File: config.mk
export PLATFORM = ihp-sg13g2
export DESIGN_NAME = io_bus_arbiter_flat
export DESIGN_NICKNAME = d
export VERILOG_FILES = /design/src/rtl/io_bus_if.sv /design/src/rtl/io_bus_arbiter.sv /design/src/flat_wrapper.sv
export SDC_FILE = /design/constraint.sdc
export NUM_CORES = 1
export LEC_CHECK = 0
export ABC_AREA = 1
export BUFFER_PORTS_ARGS = -buffer_cell sg13g2_buf_2
export CORE_MARGIN = 20
export CORE_UTILIZATION = 54
export CTS_CLUSTER_DIAMETER = 50
export DETAILED_ROUTE_END_ITERATION = 6
export PLACE_DENSITY = 0.85
export SLEW_MARGIN = 15
export SYNTH_ARGS = -nofsm -noshare
export SYNTH_HDL_FRONTEND = slang
export SYNTH_SLANG_ARGS = --single-unit
export TNS_END_PERCENT = 10
File: constraint.sdc
create_clock -name clk -period 1.5 [get_ports clk]
set_input_delay 0 -clock clk [delete_from_list [all_inputs] [get_ports clk]]
set_output_delay 0 -clock clk [all_outputs]
set_load 0.03 [all_outputs]
File: src/rtl/io_bus_if.sv
// rtl/io_bus_if.sv - two-requester IO bus interface between requesters, arbiter and IO manager
interface io_bus_if #(
    parameter int ADDR_W = 6,
    parameter int DATA_W = 32
);
    logic              m0_req;
    logic              m0_we;
    logic [ADDR_W-1:0] m0_addr;
    logic [DATA_W-1:0] m0_wdata;
    logic              m0_gnt;
    logic              m0_ack;
    logic [DATA_W-1:0] m0_rdata;

    logic              m1_req;
    logic              m1_we;
    logic [ADDR_W-1:0] m1_addr;
    logic [DATA_W-1:0] m1_wdata;
    logic              m1_gnt;
    logic              m1_ack;
    logic [DATA_W-1:0] m1_rdata;

    logic              io_ce;
    logic              io_we;
    logic [ADDR_W-1:0] io_addr;
    logic [DATA_W-1:0] io_din;
    logic [DATA_W-1:0] io_dout;

    // arbiter side
    modport slave (
        input  m0_req, m0_we, m0_addr, m0_wdata,
        input  m1_req, m1_we, m1_addr, m1_wdata,
        input  io_dout,
        output m0_gnt, m0_ack, m0_rdata,
        output m1_gnt, m1_ack, m1_rdata,
        output io_ce, io_we, io_addr, io_din
    );

    // requesters and IO manager side
    modport master (
        output m0_req, m0_we, m0_addr, m0_wdata,
        output m1_req, m1_we, m1_addr, m1_wdata,
        output io_dout,
        input  m0_gnt, m0_ack, m0_rdata,
        input  m1_gnt, m1_ack, m1_rdata,
        input  io_ce, io_we, io_addr, io_din
    );
endinterface

File: src/rtl/io_bus_arbiter.sv
// rtl/io_bus_arbiter.sv - two-requester IO bus arbiter, IDLE/ISSUE/DONE sequencer; ARB_ROUND_ROBIN_EN selects round-robin tie-break
module io_bus_arbiter #(
    parameter int ADDR_W = 6,
    parameter int DATA_W = 32
) (
    input  logic     clk,
    input  logic     rst_n,
    io_bus_if.slave  bus,
    output logic     busy
);
    localparam logic [1:0] ST_IDLE  = 2'd0;
    localparam logic [1:0] ST_ISSUE = 2'd1;
    localparam logic [1:0] ST_DONE  = 2'd2;

    logic [1:0]        state_q, state_d;
    logic              last_gnt_q, last_gnt_d;   // 1 = m1 won last
    logic              win_q, win_d;             // owner of the access in flight, 1 = m1
    logic              we_q, we_d;
    logic [ADDR_W-1:0] addr_q, addr_d;
    logic [DATA_W-1:0] wdata_q, wdata_d;
    logic              m0_gnt_q, m0_gnt_d, m1_gnt_q, m1_gnt_d;
    logic              m0_ack_q, m0_ack_d, m1_ack_q, m1_ack_d;
    logic [DATA_W-1:0] m0_rdata_q, m0_rdata_d, m1_rdata_q, m1_rdata_d;

    logic any_req;
    logic pick_m1;

    // Choose the winner among the current requests
    always_comb begin
        any_req = bus.m0_req | bus.m1_req;
`ifdef ARB_ROUND_ROBIN_EN
        if (bus.m0_req && bus.m1_req) begin
            pick_m1 = ~last_gnt_q;
        end else begin
            pick_m1 = bus.m1_req;
        end
`else
        pick_m1 = bus.m1_req & ~bus.m0_req;
`endif
    end

    // Sequencer next-state: latch the winner in IDLE, capture read data leaving ISSUE, ack in DONE
    always_comb begin
        state_d    = state_q;
        last_gnt_d = last_gnt_q;
        win_d      = win_q;
        we_d       = we_q;
        addr_d     = addr_q;
        wdata_d    = wdata_q;
        m0_gnt_d   = 1'b0;
        m1_gnt_d   = 1'b0;
        m0_ack_d   = 1'b0;
        m1_ack_d   = 1'b0;
        m0_rdata_d = m0_rdata_q;
        m1_rdata_d = m1_rdata_q;
        case (state_q)
            ST_IDLE: begin
                if (any_req) begin
                    state_d    = ST_ISSUE;
                    win_d      = pick_m1;
                    last_gnt_d = pick_m1;
                    we_d       = pick_m1 ? bus.m1_we    : bus.m0_we;
                    addr_d     = pick_m1 ? bus.m1_addr  : bus.m0_addr;
                    wdata_d    = pick_m1 ? bus.m1_wdata : bus.m0_wdata;
                    m0_gnt_d   = ~pick_m1;
                    m1_gnt_d   = pick_m1;
                end
            end
            ST_ISSUE: begin
                state_d = ST_DONE;
                if (!we_q) begin
                    if (win_q) begin
                        m1_rdata_d = bus.io_dout;
                    end else begin
                        m0_rdata_d = bus.io_dout;
                    end
                end
                m0_ack_d = ~win_q;
                m1_ack_d = win_q;
            end
            ST_DONE: begin
                state_d = ST_IDLE;
            end
            default: begin
                state_d = ST_IDLE;
            end
        endcase
    end

    // State registers; reset aborts any access in flight
    always_ff @(posedge clk or negedge rst_n) begin
        if (!rst_n) begin
            state_q    <= ST_IDLE;
            last_gnt_q <= 1'b1;
            win_q      <= 1'b0;
            we_q       <= 1'b0;
            addr_q     <= '0;
            wdata_q    <= '0;
            m0_gnt_q   <= 1'b0;
            m1_gnt_q   <= 1'b0;
            m0_ack_q   <= 1'b0;
            m1_ack_q   <= 1'b0;
            m0_rdata_q <= '0;
            m1_rdata_q <= '0;
        end else begin
            state_q    <= state_d;
            last_gnt_q <= last_gnt_d;
            win_q      <= win_d;
            we_q       <= we_d;
            addr_q     <= addr_d;
            wdata_q    <= wdata_d;
            m0_gnt_q   <= m0_gnt_d;
            m1_gnt_q   <= m1_gnt_d;
            m0_ack_q   <= m0_ack_d;
            m1_ack_q   <= m1_ack_d;
            m0_rdata_q <= m0_rdata_d;
            m1_rdata_q <= m1_rdata_d;
        end
    end

    // Bus strobes only in ISSUE; address and data keep the latched values otherwise
    assign bus.io_ce    = (state_q == ST_ISSUE) & ~we_q;
    assign bus.io_we    = (state_q == ST_ISSUE) & we_q;
    assign bus.io_addr  = addr_q;
    assign bus.io_din   = wdata_q;
    assign bus.m0_gnt   = m0_gnt_q;
    assign bus.m1_gnt   = m1_gnt_q;
    assign bus.m0_ack   = m0_ack_q;
    assign bus.m1_ack   = m1_ack_q;
    assign bus.m0_rdata = m0_rdata_q;
    assign bus.m1_rdata = m1_rdata_q;
    assign busy         = (state_q != ST_IDLE);
endmodule

File: src/flat_wrapper.sv
// flat-port wrapper written by rule: the top's interface ports become plain ports
module io_bus_arbiter_flat 
#(
    parameter int ADDR_W = 6,
    parameter int DATA_W = 32
)
  (clk, rst_n, busy, bus_m0_req, bus_m0_we, bus_m0_addr, bus_m0_wdata, bus_m1_req, bus_m1_we, bus_m1_addr, bus_m1_wdata, bus_io_dout, bus_m0_gnt, bus_m0_ack, bus_m0_rdata, bus_m1_gnt, bus_m1_ack, bus_m1_rdata, bus_io_ce, bus_io_we, bus_io_addr, bus_io_din);
  io_bus_if #(.ADDR_W(ADDR_W), .DATA_W(DATA_W)) bus_i ();
  input  logic clk;
  input  logic rst_n;
  output logic busy;
  input wire logic [$bits(bus_i.m0_req)-1:0] bus_m0_req;
  input wire logic [$bits(bus_i.m0_we)-1:0] bus_m0_we;
  input wire logic [$bits(bus_i.m0_addr)-1:0] bus_m0_addr;
  input wire logic [$bits(bus_i.m0_wdata)-1:0] bus_m0_wdata;
  input wire logic [$bits(bus_i.m1_req)-1:0] bus_m1_req;
  input wire logic [$bits(bus_i.m1_we)-1:0] bus_m1_we;
  input wire logic [$bits(bus_i.m1_addr)-1:0] bus_m1_addr;
  input wire logic [$bits(bus_i.m1_wdata)-1:0] bus_m1_wdata;
  input wire logic [$bits(bus_i.io_dout)-1:0] bus_io_dout;
  output wire logic [$bits(bus_i.m0_gnt)-1:0] bus_m0_gnt;
  output wire logic [$bits(bus_i.m0_ack)-1:0] bus_m0_ack;
  output wire logic [$bits(bus_i.m0_rdata)-1:0] bus_m0_rdata;
  output wire logic [$bits(bus_i.m1_gnt)-1:0] bus_m1_gnt;
  output wire logic [$bits(bus_i.m1_ack)-1:0] bus_m1_ack;
  output wire logic [$bits(bus_i.m1_rdata)-1:0] bus_m1_rdata;
  output wire logic [$bits(bus_i.io_ce)-1:0] bus_io_ce;
  output wire logic [$bits(bus_i.io_we)-1:0] bus_io_we;
  output wire logic [$bits(bus_i.io_addr)-1:0] bus_io_addr;
  output wire logic [$bits(bus_i.io_din)-1:0] bus_io_din;
  assign bus_i.m0_req = bus_m0_req;
  assign bus_i.m0_we = bus_m0_we;
  assign bus_i.m0_addr = bus_m0_addr;
  assign bus_i.m0_wdata = bus_m0_wdata;
  assign bus_i.m1_req = bus_m1_req;
  assign bus_i.m1_we = bus_m1_we;
  assign bus_i.m1_addr = bus_m1_addr;
  assign bus_i.m1_wdata = bus_m1_wdata;
  assign bus_i.io_dout = bus_io_dout;
  assign bus_m0_gnt = bus_i.m0_gnt;
  assign bus_m0_ack = bus_i.m0_ack;
  assign bus_m0_rdata = bus_i.m0_rdata;
  assign bus_m1_gnt = bus_i.m1_gnt;
  assign bus_m1_ack = bus_i.m1_ack;
  assign bus_m1_rdata = bus_i.m1_rdata;
  assign bus_io_ce = bus_i.io_ce;
  assign bus_io_we = bus_i.io_we;
  assign bus_io_addr = bus_i.io_addr;
  assign bus_io_din = bus_i.io_din;
  io_bus_arbiter #(.ADDR_W(ADDR_W), .DATA_W(DATA_W)) u_core (.clk(clk), .rst_n(rst_n), .bus(bus_i), .busy(busy));
endmodule
* After elaboration in Yosys (flattened, before gate mapping) *
Cells that the tools add are included.

storage, ports and cells
  flip-flop bits (word level) = 110
  bits of input ports = 114
  output and inout port bits = 109
  logic and storage cells = 37

operators by class
  eq/ne operators = 2
  multiplexer cells = 11
  bitwise gates (word level) = 8
  reduce and logical (&&, ||, !) cells = 5

operator list
  operator            count
  $mux 32             1
  $mux 1              7
  $mux 6              1
  $reduce_and 3->1    2
  $not 1->1           4
  $pmux 2 s2          1
  $and 1x1->1         3
  $eq 2x1->1 const B  1
  $logic_not 2->1     1
  $mux 2              1
  $ne 2x1->1 const B  1
  $reduce_and 2->1    1
  $reduce_bool 2->1   1
  $or 1x1->1          1

* Longest topological paths before layout *
Gate-level depths: netlist of run 1.

  word-level depth = 5
  mapped depth = 9
  gate-level depth less buffers = 6

* Worst setup path after synthesis of run 1 *
No wires, ideal clock.

  kind = flip-flop to flip-flop
  from = register u_core.state_q[1]
  to = register u_core.wdata_q[28] (netlist: u_core.bus.io_din[28])
  library setup time = 0.119 ns
  arrival time = 0.830 ns
  data required time = 1.381 ns
  path slack = 0.551 ns
  cell stages (with the launch flop) = 10
  path buffers = 3
  period minus slack after synthesis = 0.949 ns
  cell sequence = dfrbpq_1 > nor2_2 > inv_1 > nor2_2 > buf_4 > inv_2 > buf_8 > buf_8 > nand2_1 > nand2_1

between the ends
  longest elaborated chain between the ends = 2

RTL lines
  item                        RTL line               source
  start, declared             io_bus_arbiter.sv:15   logic [1:0] state_q, state_d;
  start signal, assigned      io_bus_arbiter.sv:106  state_q <= state_d;
  $logic_not 2->1             io_bus_arbiter.sv:56   case (state_q)
  $reduce_and 2->1 (no line)  n/a
  end signal, assigned        io_bus_arbiter.sv:111  wdata_q <= wdata_d;
  end, declared               io_bus_arbiter.sv:20   logic [DATA_W-1:0] wdata_q, wdata_d;

No other way between the ends.
A chain may end at the register's enable or synchronous reset.

* Final worst setup path of run 1 *
  from = input bus_m1_req
  to = register u_core.wdata_q[18] (netlist: u_core.bus.io_din[18])

between the ends
  longest elaborated chain between the ends = 2
  elaborated cells on any way between the ends = 4
  classes of those cells = mux (1); bitwise (2); reduce/logical (1)

RTL lines
  item                                         RTL line                                    source
  start, declared                              flat_wrapper.sv:16                          input wire logic [$bits(bus_i.m1_req)-1:0] bus_m1_req;
  $and 1x1->1 or $or 1x1->1 (tied branches)    io_bus_arbiter.sv:38, io_bus_arbiter.sv:30
  $mux 32 or $reduce_and 2->1 (tied branches)  n/a

Parallel ways exist; a longest one is shown, timed or not.

==> results.toml, run 1 <==
[sta]
final_max_slew_viol_count = 0
clock-skew-final_ns = 0.00488
tns_ns = 0
setup_slack_ns = 0.0487
tightest_slew_ns = 0.232
hold_viol_final = 0
drv_fanout = 1
rsz0062_at_grt = "no"
max_freq_mhz = 689
period_minus_slack_ns = 1.45
final.period_utilization_pct = 96.8
setup_violations = 0
slew-limit-headroom_pct = 90.7

[setup_path]
cp.arrival_ns = 1.67
reg2reg_from = "u_core.state_q[1]"
reg2regPathDepth = 7
startpoint_type = "primary input"
worst-path-max-fanout = 8
end_kind = "flip-flop"
cp_top_family = "buffers and inverters"
cp_slowest_cell = "dlygate4sd3_1"
r2r_end = "u_core.bus.io_din[0]"
crit_type = "primary input to flip-flop"
cp_cell_sequence = "dlygate4sd3_1 -> buf_2 -> buf_2 -> buf_2 -> buf_1 -> nand3_1 -> nand2_1 -> dlygate4sd3_1 -> nand2_1 -> nand2_1"
worst-path-buf-inv = 6
max_stage_delay_ns = 0.40
timing.reg2reg.setup_slack_ns = 0.34
required_ns = 1.72

[pwr]
p_leak_uw = 0.332
total_power_uw = 12500
power_per_cell_area_nw_per_um2 = 916
ir_worst_vdd_v = 0.0135

[synth]
yosys_register_bits = 110
synth_most_common_cell = "nand2_1"
synthTopCellsByCount = "323 x nand2_1, 110 x dfrbpq_1, 104 x nand3_1, 16 x buf_1, 10 x buf_2"
seq_area_frac_synth_pct = 57.6
synth_nets = 712
synth_area_um2 = 9360
synth_area_leader_cell = "dfrbpq_1"
yosysWarnings = 1
synth.avg_cell_area_um2 = 15.6
ys_types = 16
synth_area_leaders = "dfrbpq_1 58%, nand2_1 25%, nand3_1 10%"
yosysTopAreaCellShare_pct = 57.6
synth-main-ff-cell = "dfrbpq_1"
synthCells = 598

[clock_tree]
clockRootBuffer = "buf_4"
post-cts-setup-buffers = 0
clk_pin_slew_ns = 0.04
clock_path_buffers = 2
clk_latency_ns = 0.33
cts.sink_count = 110
cts_tree = "done"
htree_levels = 4
cts_buffers = 17

[placement]
io_buffer_count = 222
place_ws_ns = 0.370
gp_congestion = 0.633
dp_hpwl_mm = 19.3
placedCellCount = 859
placed_area_um2 = 11500

[routing]
firstDrtPassIters = 5
wl_mm = 28.6
vias = 5806
vias_per_cell = 5.86
first_iter_violations = 443
ant_nets = 0
post-route-drc-count = 0
route.detailed.wl_per_inst_um = 28.9

[min_path]
hold_end = "u_core.bus.io_din[2]"
hold_depth = 5
min_from = "bus_m0_req"
hold_class = "primary input to flip-flop"

[cells_and_area]
fin_nets = 1104
fin_cells = 990
regArea_um2 = 5390
n_fill_cell = 598
multi_input_area_um2 = 3420
fin_area_um2 = 13700
syn_to_final_growth_pct = 46.5
diodes = 0
layout-drive-gt1-share_pct = 25.7

[floorplanning]
dieWidth_um = 172
core_area_um2 = 16800
start_util_pct = 55.5
die_area_um2 = 29500
taps = 0
floorplan.rows = 34
die_h_um = 172
ios = 223

[global_routing]
grt_overflow_total = 0
first_global_vias = 5887
antenna_found_initial = 0
grt_pass1_wl_mm = 42.9
grt_max_degree = 17
grtUsageTotal_pct = 13.1

[status]
violations = "fanout limit"
status = "finished with violations"

[run]
cap_viol_max_count = 0
-- power breakdown --
group          total, µW  switching (µW)  internal (µW)
clock network       1480             673            809
logic               4650            3050           1600
registers           6420             522           5900
total              12500            4240           8300
-- layout by cell type (no fill, tap or decap) --
cell type	instances
dlygate4sd3_1	112
buf_8	17
nand3_1	104
o21ai_1	1
inv_1	5
dfrbpq_1	110
nor2_1	3
nor2_2	2
buf_2	227
nand2_1	323
nor3_1	2
nor3_2	1
nand2_2	3
buf_4	1
buf_1	75
inv_2	3
and2_1	1
-- how the worst max path moves through the flow --
| stage | start | end | slack, ns | cells past startpoint |
|---|---|---|---|---|
| after floorplan | u_core.state_q[1] | u_core.bus.io_din[28] | 0.55 | 9 |
| after global placement | u_core.state_q[1] | u_core.bus.m0_rdata[26] | 0.45 | 6 |
| after detailed placement | u_core.state_q[1] | u_core.bus.m1_rdata[23] | 0.37 | 6 |
| after CTS | bus_m1_req | u_core.bus.io_addr[0] | 0.11 | 10 |
| after global routing | bus_m1_req | u_core.bus.io_din[18] | 0.02 | 10 |
| final | bus_m1_req | u_core.bus.io_din[18] | 0.05 | 10 |
-- routing by layer --
layer	global-route usage [%]	share of wire [%]	wire length, µm	vias to the layer above
Metal1	-	-	-	2766
Metal2	33.6	49	14100	2717
Metal3	19.5	44	12600	319
Metal4	0.909	7.0	1990	4
Metal5	0	0.028	8	-
-- sequential cells by signal, summed over array words and instances (netlist names) --
signal,cells
u_core.win_q,1
u_core.bus.io_din,32
u_core.bus.m0_ack,1
u_core.bus.m1_rdata,32
u_core.bus.m0_gnt,1
u_core.bus.m0_rdata,32
u_core.bus.m1_gnt,1
u_core.bus.m1_ack,1
u_core.we_q,1
u_core.state_q,2
u_core.bus.io_addr,6
-- cells by family (layout without fill, tap and decap cells) --
family | count (synthesis) | in the layout | share of synthesized area (%)
buffers and inverters | 48 | 440 | 5.88
DFF | 110 | 110 | 57.6
and+or+nand+nor | 439 | 439 | 36.4
AOI/OAI and AO/OA | 1 | 1 | 0.0970
-- layout make-up --
type / count / share of cell area, %
sequential: 110 / 39.3
timing repair buffer: 415 / 32.5
multi-input combinational: 440 / 24.9
clock buffer: 17 / 2.86
inverter: 6 / 0.278
clock inverter: 2 / 0.0794
-- through the flow --
| stage | hold slack [ns] | util (%) |
|---|---|---|
| after floorplan | 0.0970 | - |
| after global placement | 0.183 | 68.1 |
| after detailed placement | 0.189 | 68.1 |
| after CTS | 0.0425 | 81.3 |
| after global routing | 0.0731 | 81.4 |
| final | 0.0629 | 81.4 |
-- worst reg2reg max path, stage by stage (launching register included) --
cell and delay, ns:
dfrbpq_1 0.22, nor2_2 0.08, inv_1 0.07, nor2_2 0.14
buf_1 0.17, buf_1 0.20, nand2_1 0.11, nand2_1 0.06
-- what timing repair did --
item | 4_1_cts | 5_1_grt
hold endpoints to repair | 108 | 0
hold buffers | 112 | 0
setup endpoints to repair | 0 | 18
gates resized for setup | 0 | 4
No activity file was read; power rests on OpenSTA's default activity.
==> run 2, diff against run 1 <==
--- a/config.mk
+++ b/config.mk
@@ -7,6 +7,7 @@
 export LEC_CHECK = 0
 export ABC_AREA = 1
 export BUFFER_PORTS_ARGS = -buffer_cell sg13g2_buf_2
+export CORE_ASPECT_RATIO = 1.1
 export CORE_MARGIN = 20
 export CORE_UTILIZATION = 54
 export CTS_CLUSTER_DIAMETER = 50
==> run 2 against run 1 <==
Net effect:
- the flow still finishes with violations (fanout limit)
- largest power group unchanged
- worst hold slack lost 0.024 ns
- critical path depth shrank 3
- critical endpoint is now u_core.bus.io_din[5]
- worst setup slack better by 0.21 ns
- power is 0.58% higher
- via count grew 2.8%
- sequential power about the same
- clock skew hardly changed
- global-route usage is 0.51 points higher
- die area barely moved
- highest routed layer unchanged
- largest cell class unchanged
- sequential share of layout area up 0.20 points
- flip-flop and latch count stayed put
==> results.toml, run 2 (synthesis results as in run 1) <==
[status]
status = "finished with violations"
violations = "fanout limit"

[routing]
firstDrtPassIters = 5
wl_metal4_mm = 2.71
metal2_length_mm = 15.2
wl_metal3_mm = 12.0
ant_nets = 0
route.detailed.wl_per_inst_um = 30.4
post-route-drc-count = 0
wl_mm = 29.9
routed.top_layer = "Metal5"
first_iter_violations = 518
vias_per_cell = 6.07
vias = 5969

[placement]
placed_area_um2 = 11400
dp_hpwl_mm = 18.9
placedCellCount = 853
io_buffer_count = 222
gp_congestion = 0.624

[pwr]
power_frac_clock_pct = 12.0
ir_worst_vdd_v = 0.0163
p_comb_share_pct = 37.0
internal_power_uw = 8290
p_leak_uw = 0.320
power_per_cell_area_nw_per_um2 = 926
power.switching_uw = 4330
seq_power_share_pct = 51.0
sw_frac_of_total_pct = 34.3

[sta]
hold_ws_ns = 0.0392
hold_viol_final = 0
final_max_slew_viol_count = 0
setup_violations = 0
rsz0062_at_grt = "no"
drv_fanout = 1
slew-limit-headroom_pct = 89.3
period_minus_slack_ns = 1.24
final.period_utilization_pct = 82.9
max_freq_mhz = 804
clock-skew-final_ns = 0.00529
tns_ns = 0
tightest_slew_ns = 0.267

[run]
cap_viol_max_count = 0

[floorplanning]
core_area_um2 = 16600
start_util_pct = 56.4
die_area_um2 = 29500
dieWidth_um = 165
floorplan.rows = 35
die_h_um = 178
ios = 223
taps = 0

[clock_tree]
clk_pin_slew_ns = 0.04
cts_tree = "done"
clockRootBuffer = "buf_4"
cts.sink_count = 110
clock_path_buffers = 2
post_cts_resized = 0
cts_buffers = 17
htree_levels = 4
clk_latency_ns = 0.34

[global_routing]
antenna_found_initial = 0
grt_pass1_wl_mm = 44.3
first_global_vias = 5849
grtUsageTotal_pct = 13.6
grt_overflow_total = 0
grt_max_degree = 17

[min_path]
hold_depth = 5
hold_class = "primary input to flip-flop"

[cells_and_area]
fin_cells = 983
fin_nets = 1097
multi_input_area_um2 = 3420
syn_to_final_growth_pct = 45.7
final_cell_mix = "323 x nand2_1, 226 x buf_2, 111 x dlygate4sd3_1"
fin_area_um2 = 13600
n_fill_cell = 564
mostFrequentLayoutCell = "nand2_1"
layout-drive-gt1-share_pct = 25.7
regArea_um2 = 5390
diodes = 0

[setup_path]
worst-path-max-fanout = 8
end_kind = "flip-flop"
crit_type = "flip-flop to flip-flop"
startpoint_type = "flip-flop"
cp.arrival_ns = 1.46
required_ns = 1.71
reg2regPathDepth = 7
run 2: changes by cell type in the layout (fill, tap and decap cells not counted), sizes merged:
cell,delta
dlygate4sd3,-1
buf,-6
run 2: layout make-up:
| class | count | area share [%] |
|---|---|---|
| clock inverter | 2 | 0.0799 |
| multi-input combinational | 440 | 25.1 |
| sequential | 110 | 39.5 |
| clock buffer | 17 | 2.88 |
| timing repair buffer | 408 | 32.2 |
| inverter | 6 | 0.280 |
run 2: worst paths after layout:
kind | from | endpoint | slack (ns)
worst max-delay path | u_core.state_q[1] | u_core.bus.io_din[5] | 0.26
worst min-delay path | bus_m0_req | u_core.we_q | 0.04
worst max register to register | u_core.state_q[1] | u_core.bus.io_din[5] | 0.26
worst min register to register | u_core.bus.m0_rdata[23] | u_core.bus.m0_rdata[23] | 0.29
max in group asynchronous | rst_n | u_core.bus.m0_rdata[21] | 0.68
min in group asynchronous | rst_n | u_core.bus.io_din[7] | 0.25
run 2: power by group through the flow:
stage	sequential, µW	clock [µW]	combinational (µW)
finish	6440	1510	4670
global route	6520	1620	5010
CTS	6400	1510	4520
detailed placement	6420	0	4290
global placement	6380	0	4180
floorplan	7520	0	1560
run 2: worst max-delay path: stages, from the launching register on:
cell	delay, ns
dfrbpq_1	0.22
nor2_2	0.11
inv_1	0.09
nor2_2	0.12
buf_1	0.19
buf_1	0.21
nand2_1	0.11
nand2_1	0.07
run 2: through the flow:
stage / power [µW] / setup slack [ns] / util, %
3_5_place_dp: 10700 / 0.295 / 68.9
2_1_floorplan: 9080 / 0.551 / -
4_1_cts: 12400 / 0.278 / 82.2
6_report: 12600 / 0.256 / 82.2
3_3_place_gp: 10600 / 0.345 / 68.9
5_1_grt: 13200 / 0.143 / 82.2
run 2: per-layer routing:
layer | global-route usage, % | vias up
Metal3 | 18.6 | 401
Metal2 | 36.1 | 2805
Metal4 | 1.65 | 8
Metal1 | - | 2755
Metal5 | 0 | -
run 2: what timing repair did:
item	4_1_cts	5_1_grt
hold buffers	111	0
endpoints found under the hold margin	104	0
setup buffers	0	0
==> run 3, diff against run 2 <==
--- a/config.mk
+++ b/config.mk
@@ -9,10 +9,10 @@
 export BUFFER_PORTS_ARGS = -buffer_cell sg13g2_buf_2
 export CORE_ASPECT_RATIO = 1.1
 export CORE_MARGIN = 20
-export CORE_UTILIZATION = 54
+export CORE_UTILIZATION = 50
 export CTS_CLUSTER_DIAMETER = 50
 export DETAILED_ROUTE_END_ITERATION = 6
-export PLACE_DENSITY = 0.85
+export PLACE_DENSITY = 0.79
 export SLEW_MARGIN = 15
 export SYNTH_ARGS = -nofsm -noshare
 export SYNTH_HDL_FRONTEND = slang
==> constraint.sdc (replaced) <==
create_clock -name clk -period 1.2 [get_ports clk]
set_input_delay 0 -clock clk [delete_from_list [all_inputs] [get_ports clk]]
set_output_delay 0 -clock clk [all_outputs]
set_load 0.03 [all_outputs]
==> run 3 against run 2 <==
Net effect:
- the flow still finishes with violations (fanout limit)
- critical path type is now primary input to flip-flop
- cell area is 3.7% higher
- core utilization is 4.6 points lower
- combinational power is 24% higher
- largest cell class unchanged
- global-route usage is 1.4 points lower
==> results.toml, run 3 (synthesis results as in run 1) <==
[setup_path]
worst-path-buf-inv = 5
cp_cell_sequence = "buf_2 -> inv_1 -> nand2_2 -> buf_1 -> buf_2 -> nand2_1 -> nand2_1 -> dlygate4sd3_1 -> nand2_1 -> nand2_1"
crit_top_cell = "nand2_1"
end_kind = "flip-flop"
max_stage_delay_ns = 0.39
startpoint_type = "primary input"
worst-path-max-fanout = 8
cp_top_family = "buffers and inverters"
crit_type = "primary input to flip-flop"
cp.arrival_ns = 1.29
required_ns = 1.37
cp_slowest_cell = "dlygate4sd3_1"

[sta]
drv_fanout = 1
hold_ws_ns = 0.127
tns_ns = 0
setup_violations = 0
period_minus_slack_ns = 1.12
slew-limit-headroom_pct = 90.8
hold_viol_final = 0
clock-skew-final_ns = 0.0110
final.period_utilization_pct = 93.3
max_freq_mhz = 893
final_max_slew_viol_count = 0
rsz0062_at_grt = "no"
tightest_slew_ns = 0.230

[clock_tree]
clock_path_buffers = 2
cts_tree = "done"
clk_pin_slew_ns = 0.03
cts.sink_count = 110
htree_levels = 4
clockRootBuffer = "buf_8"
cts_buffers = 17
clk_latency_ns = 0.30

[run]
cap_viol_max_count = 0

[floorplanning]
dieWidth_um = 170
ios = 223
core_area_um2 = 18200
taps = 0
floorplan.rows = 37
die_h_um = 183
start_util_pct = 51.4
die_area_um2 = 31300

[placement]
io_buffer_count = 222
dp_hpwl_mm = 19.2
placed_area_um2 = 11500
gp_congestion = 0.614

[cells_and_area]
n_fill_cell = 685
fin_nets = 1114
final_cell_mix = "323 x nand2_1, 237 x buf_2, 111 x dlygate4sd3_1"
layout-drive-gt1-share_pct = 26.4
multi_input_area_um2 = 3420
syn_to_final_growth_pct = 51.1
final_util_pct = 77.7
mostFrequentLayoutCell = "nand2_1"
regArea_um2 = 5390
diodes = 0
fin_area_um2 = 14100

[pwr]
p_leak_uw = 0.398
power.switching_uw = 5380
ir_worst_vdd_v = 0.0301
power_per_cell_area_nw_per_um2 = 1190
p_comb_share_pct = 34.5
seq_power_share_pct = 47.8
sw_frac_of_total_pct = 32.0
power_frac_clock_pct = 17.7
internal_power_uw = 11400

[min_path]
hold_class = "primary input to flip-flop"

[routing]
firstDrtPassIters = 4
wl_metal4_mm = 1.56
first_iter_violations = 439
wl_metal3_mm = 11.7
route.detailed.wl_per_inst_um = 28.1
ant_nets = 0
wl_mm = 28.1
post-route-drc-count = 0
metal2_length_mm = 14.9
vias = 5675
vias_per_cell = 5.68
routed.top_layer = "Metal4"

[status]
violations = "fanout limit"
status = "finished with violations"

[global_routing]
grt_overflow_total = 0
antenna_found_initial = 0
grt_pass1_wl_mm = 42.3
grtUsageTotal_pct = 12.1
grt_max_degree = 17
first_global_vias = 5768
[run 3: cell types whose count changed in the layout (fill, tap and decap cells not counted), sizes merged]
cell / previous run / this run
buf: 314 / 331
[run 3: power groups by stage]
stage	Sequential (µW)	Clock (µW)	Combinational, µW
after detailed placement	8040	0	5430
after global placement	8000	0	5300
after global routing	8150	3160	6270
after floorplan	9400	0	1950
after CTS	8020	3030	5740
final	8040	2970	5810
[run 3: final cells by class]
type	instances	area share, %
Sequential cell	110	38.1
Timing Repair Buffer	425	32.0
Multi-Input combinational cell	440	24.2
Clock buffer	17	5.30
Inverter	6	0.270
Clock inverter	2	0.0770
[run 3: worst paths after layout]
check	from	end	slack [ns]	cells past startpoint
max in group asynchronous	rst_n	u_core.bus.io_din[17]	0.44	5
setup / recovery	bus_m0_req	u_core.bus.io_addr[0]	0.08	10
hold / removal	bus_m1_req	u_core.bus.m1_gnt	0.13	4
hold reg to reg	u_core.bus.m0_rdata[7]	u_core.bus.m0_rdata[7]	0.29	2
min in group asynchronous	rst_n	u_core.bus.io_din[9]	0.29	2
setup reg to reg	u_core.state_q[0]	u_core.bus.m0_rdata[6]	0.11	7
[run 3: stage by stage]
stage	std cells	setup WS, ns	total power [µW]
after floorplan	598	0.251	11300
after global placement	867	0.140	13300
final	1000	0.0799	16800
after CTS	1000	0.0776	16800
after global routing	1000	0.00618	17600
after detailed placement	867	0.0587	13500
[run 3: metal layers]
layer | track usage, % | up-vias
Metal5 | 0 | -
Metal2 | 32.4 | 2629
Metal3 | 17.1 | 261
Metal4 | 0.919 | 0
Metal1 | - | 2785
[run 3: repair_timing]
item                                    CTS  global route
resized for setup                         1             4
endpoints found under the hold margin   104             0
pin swaps                                 1             0
hold buffers                            111             0
endpoints found under the setup margin    1            11
setup buffers                             3             0
[run 3: worst min-delay path, delay by kind of cell]
family	cells	cell delay, ns
buf+inv	3	0.29
simple gates	1	0.11
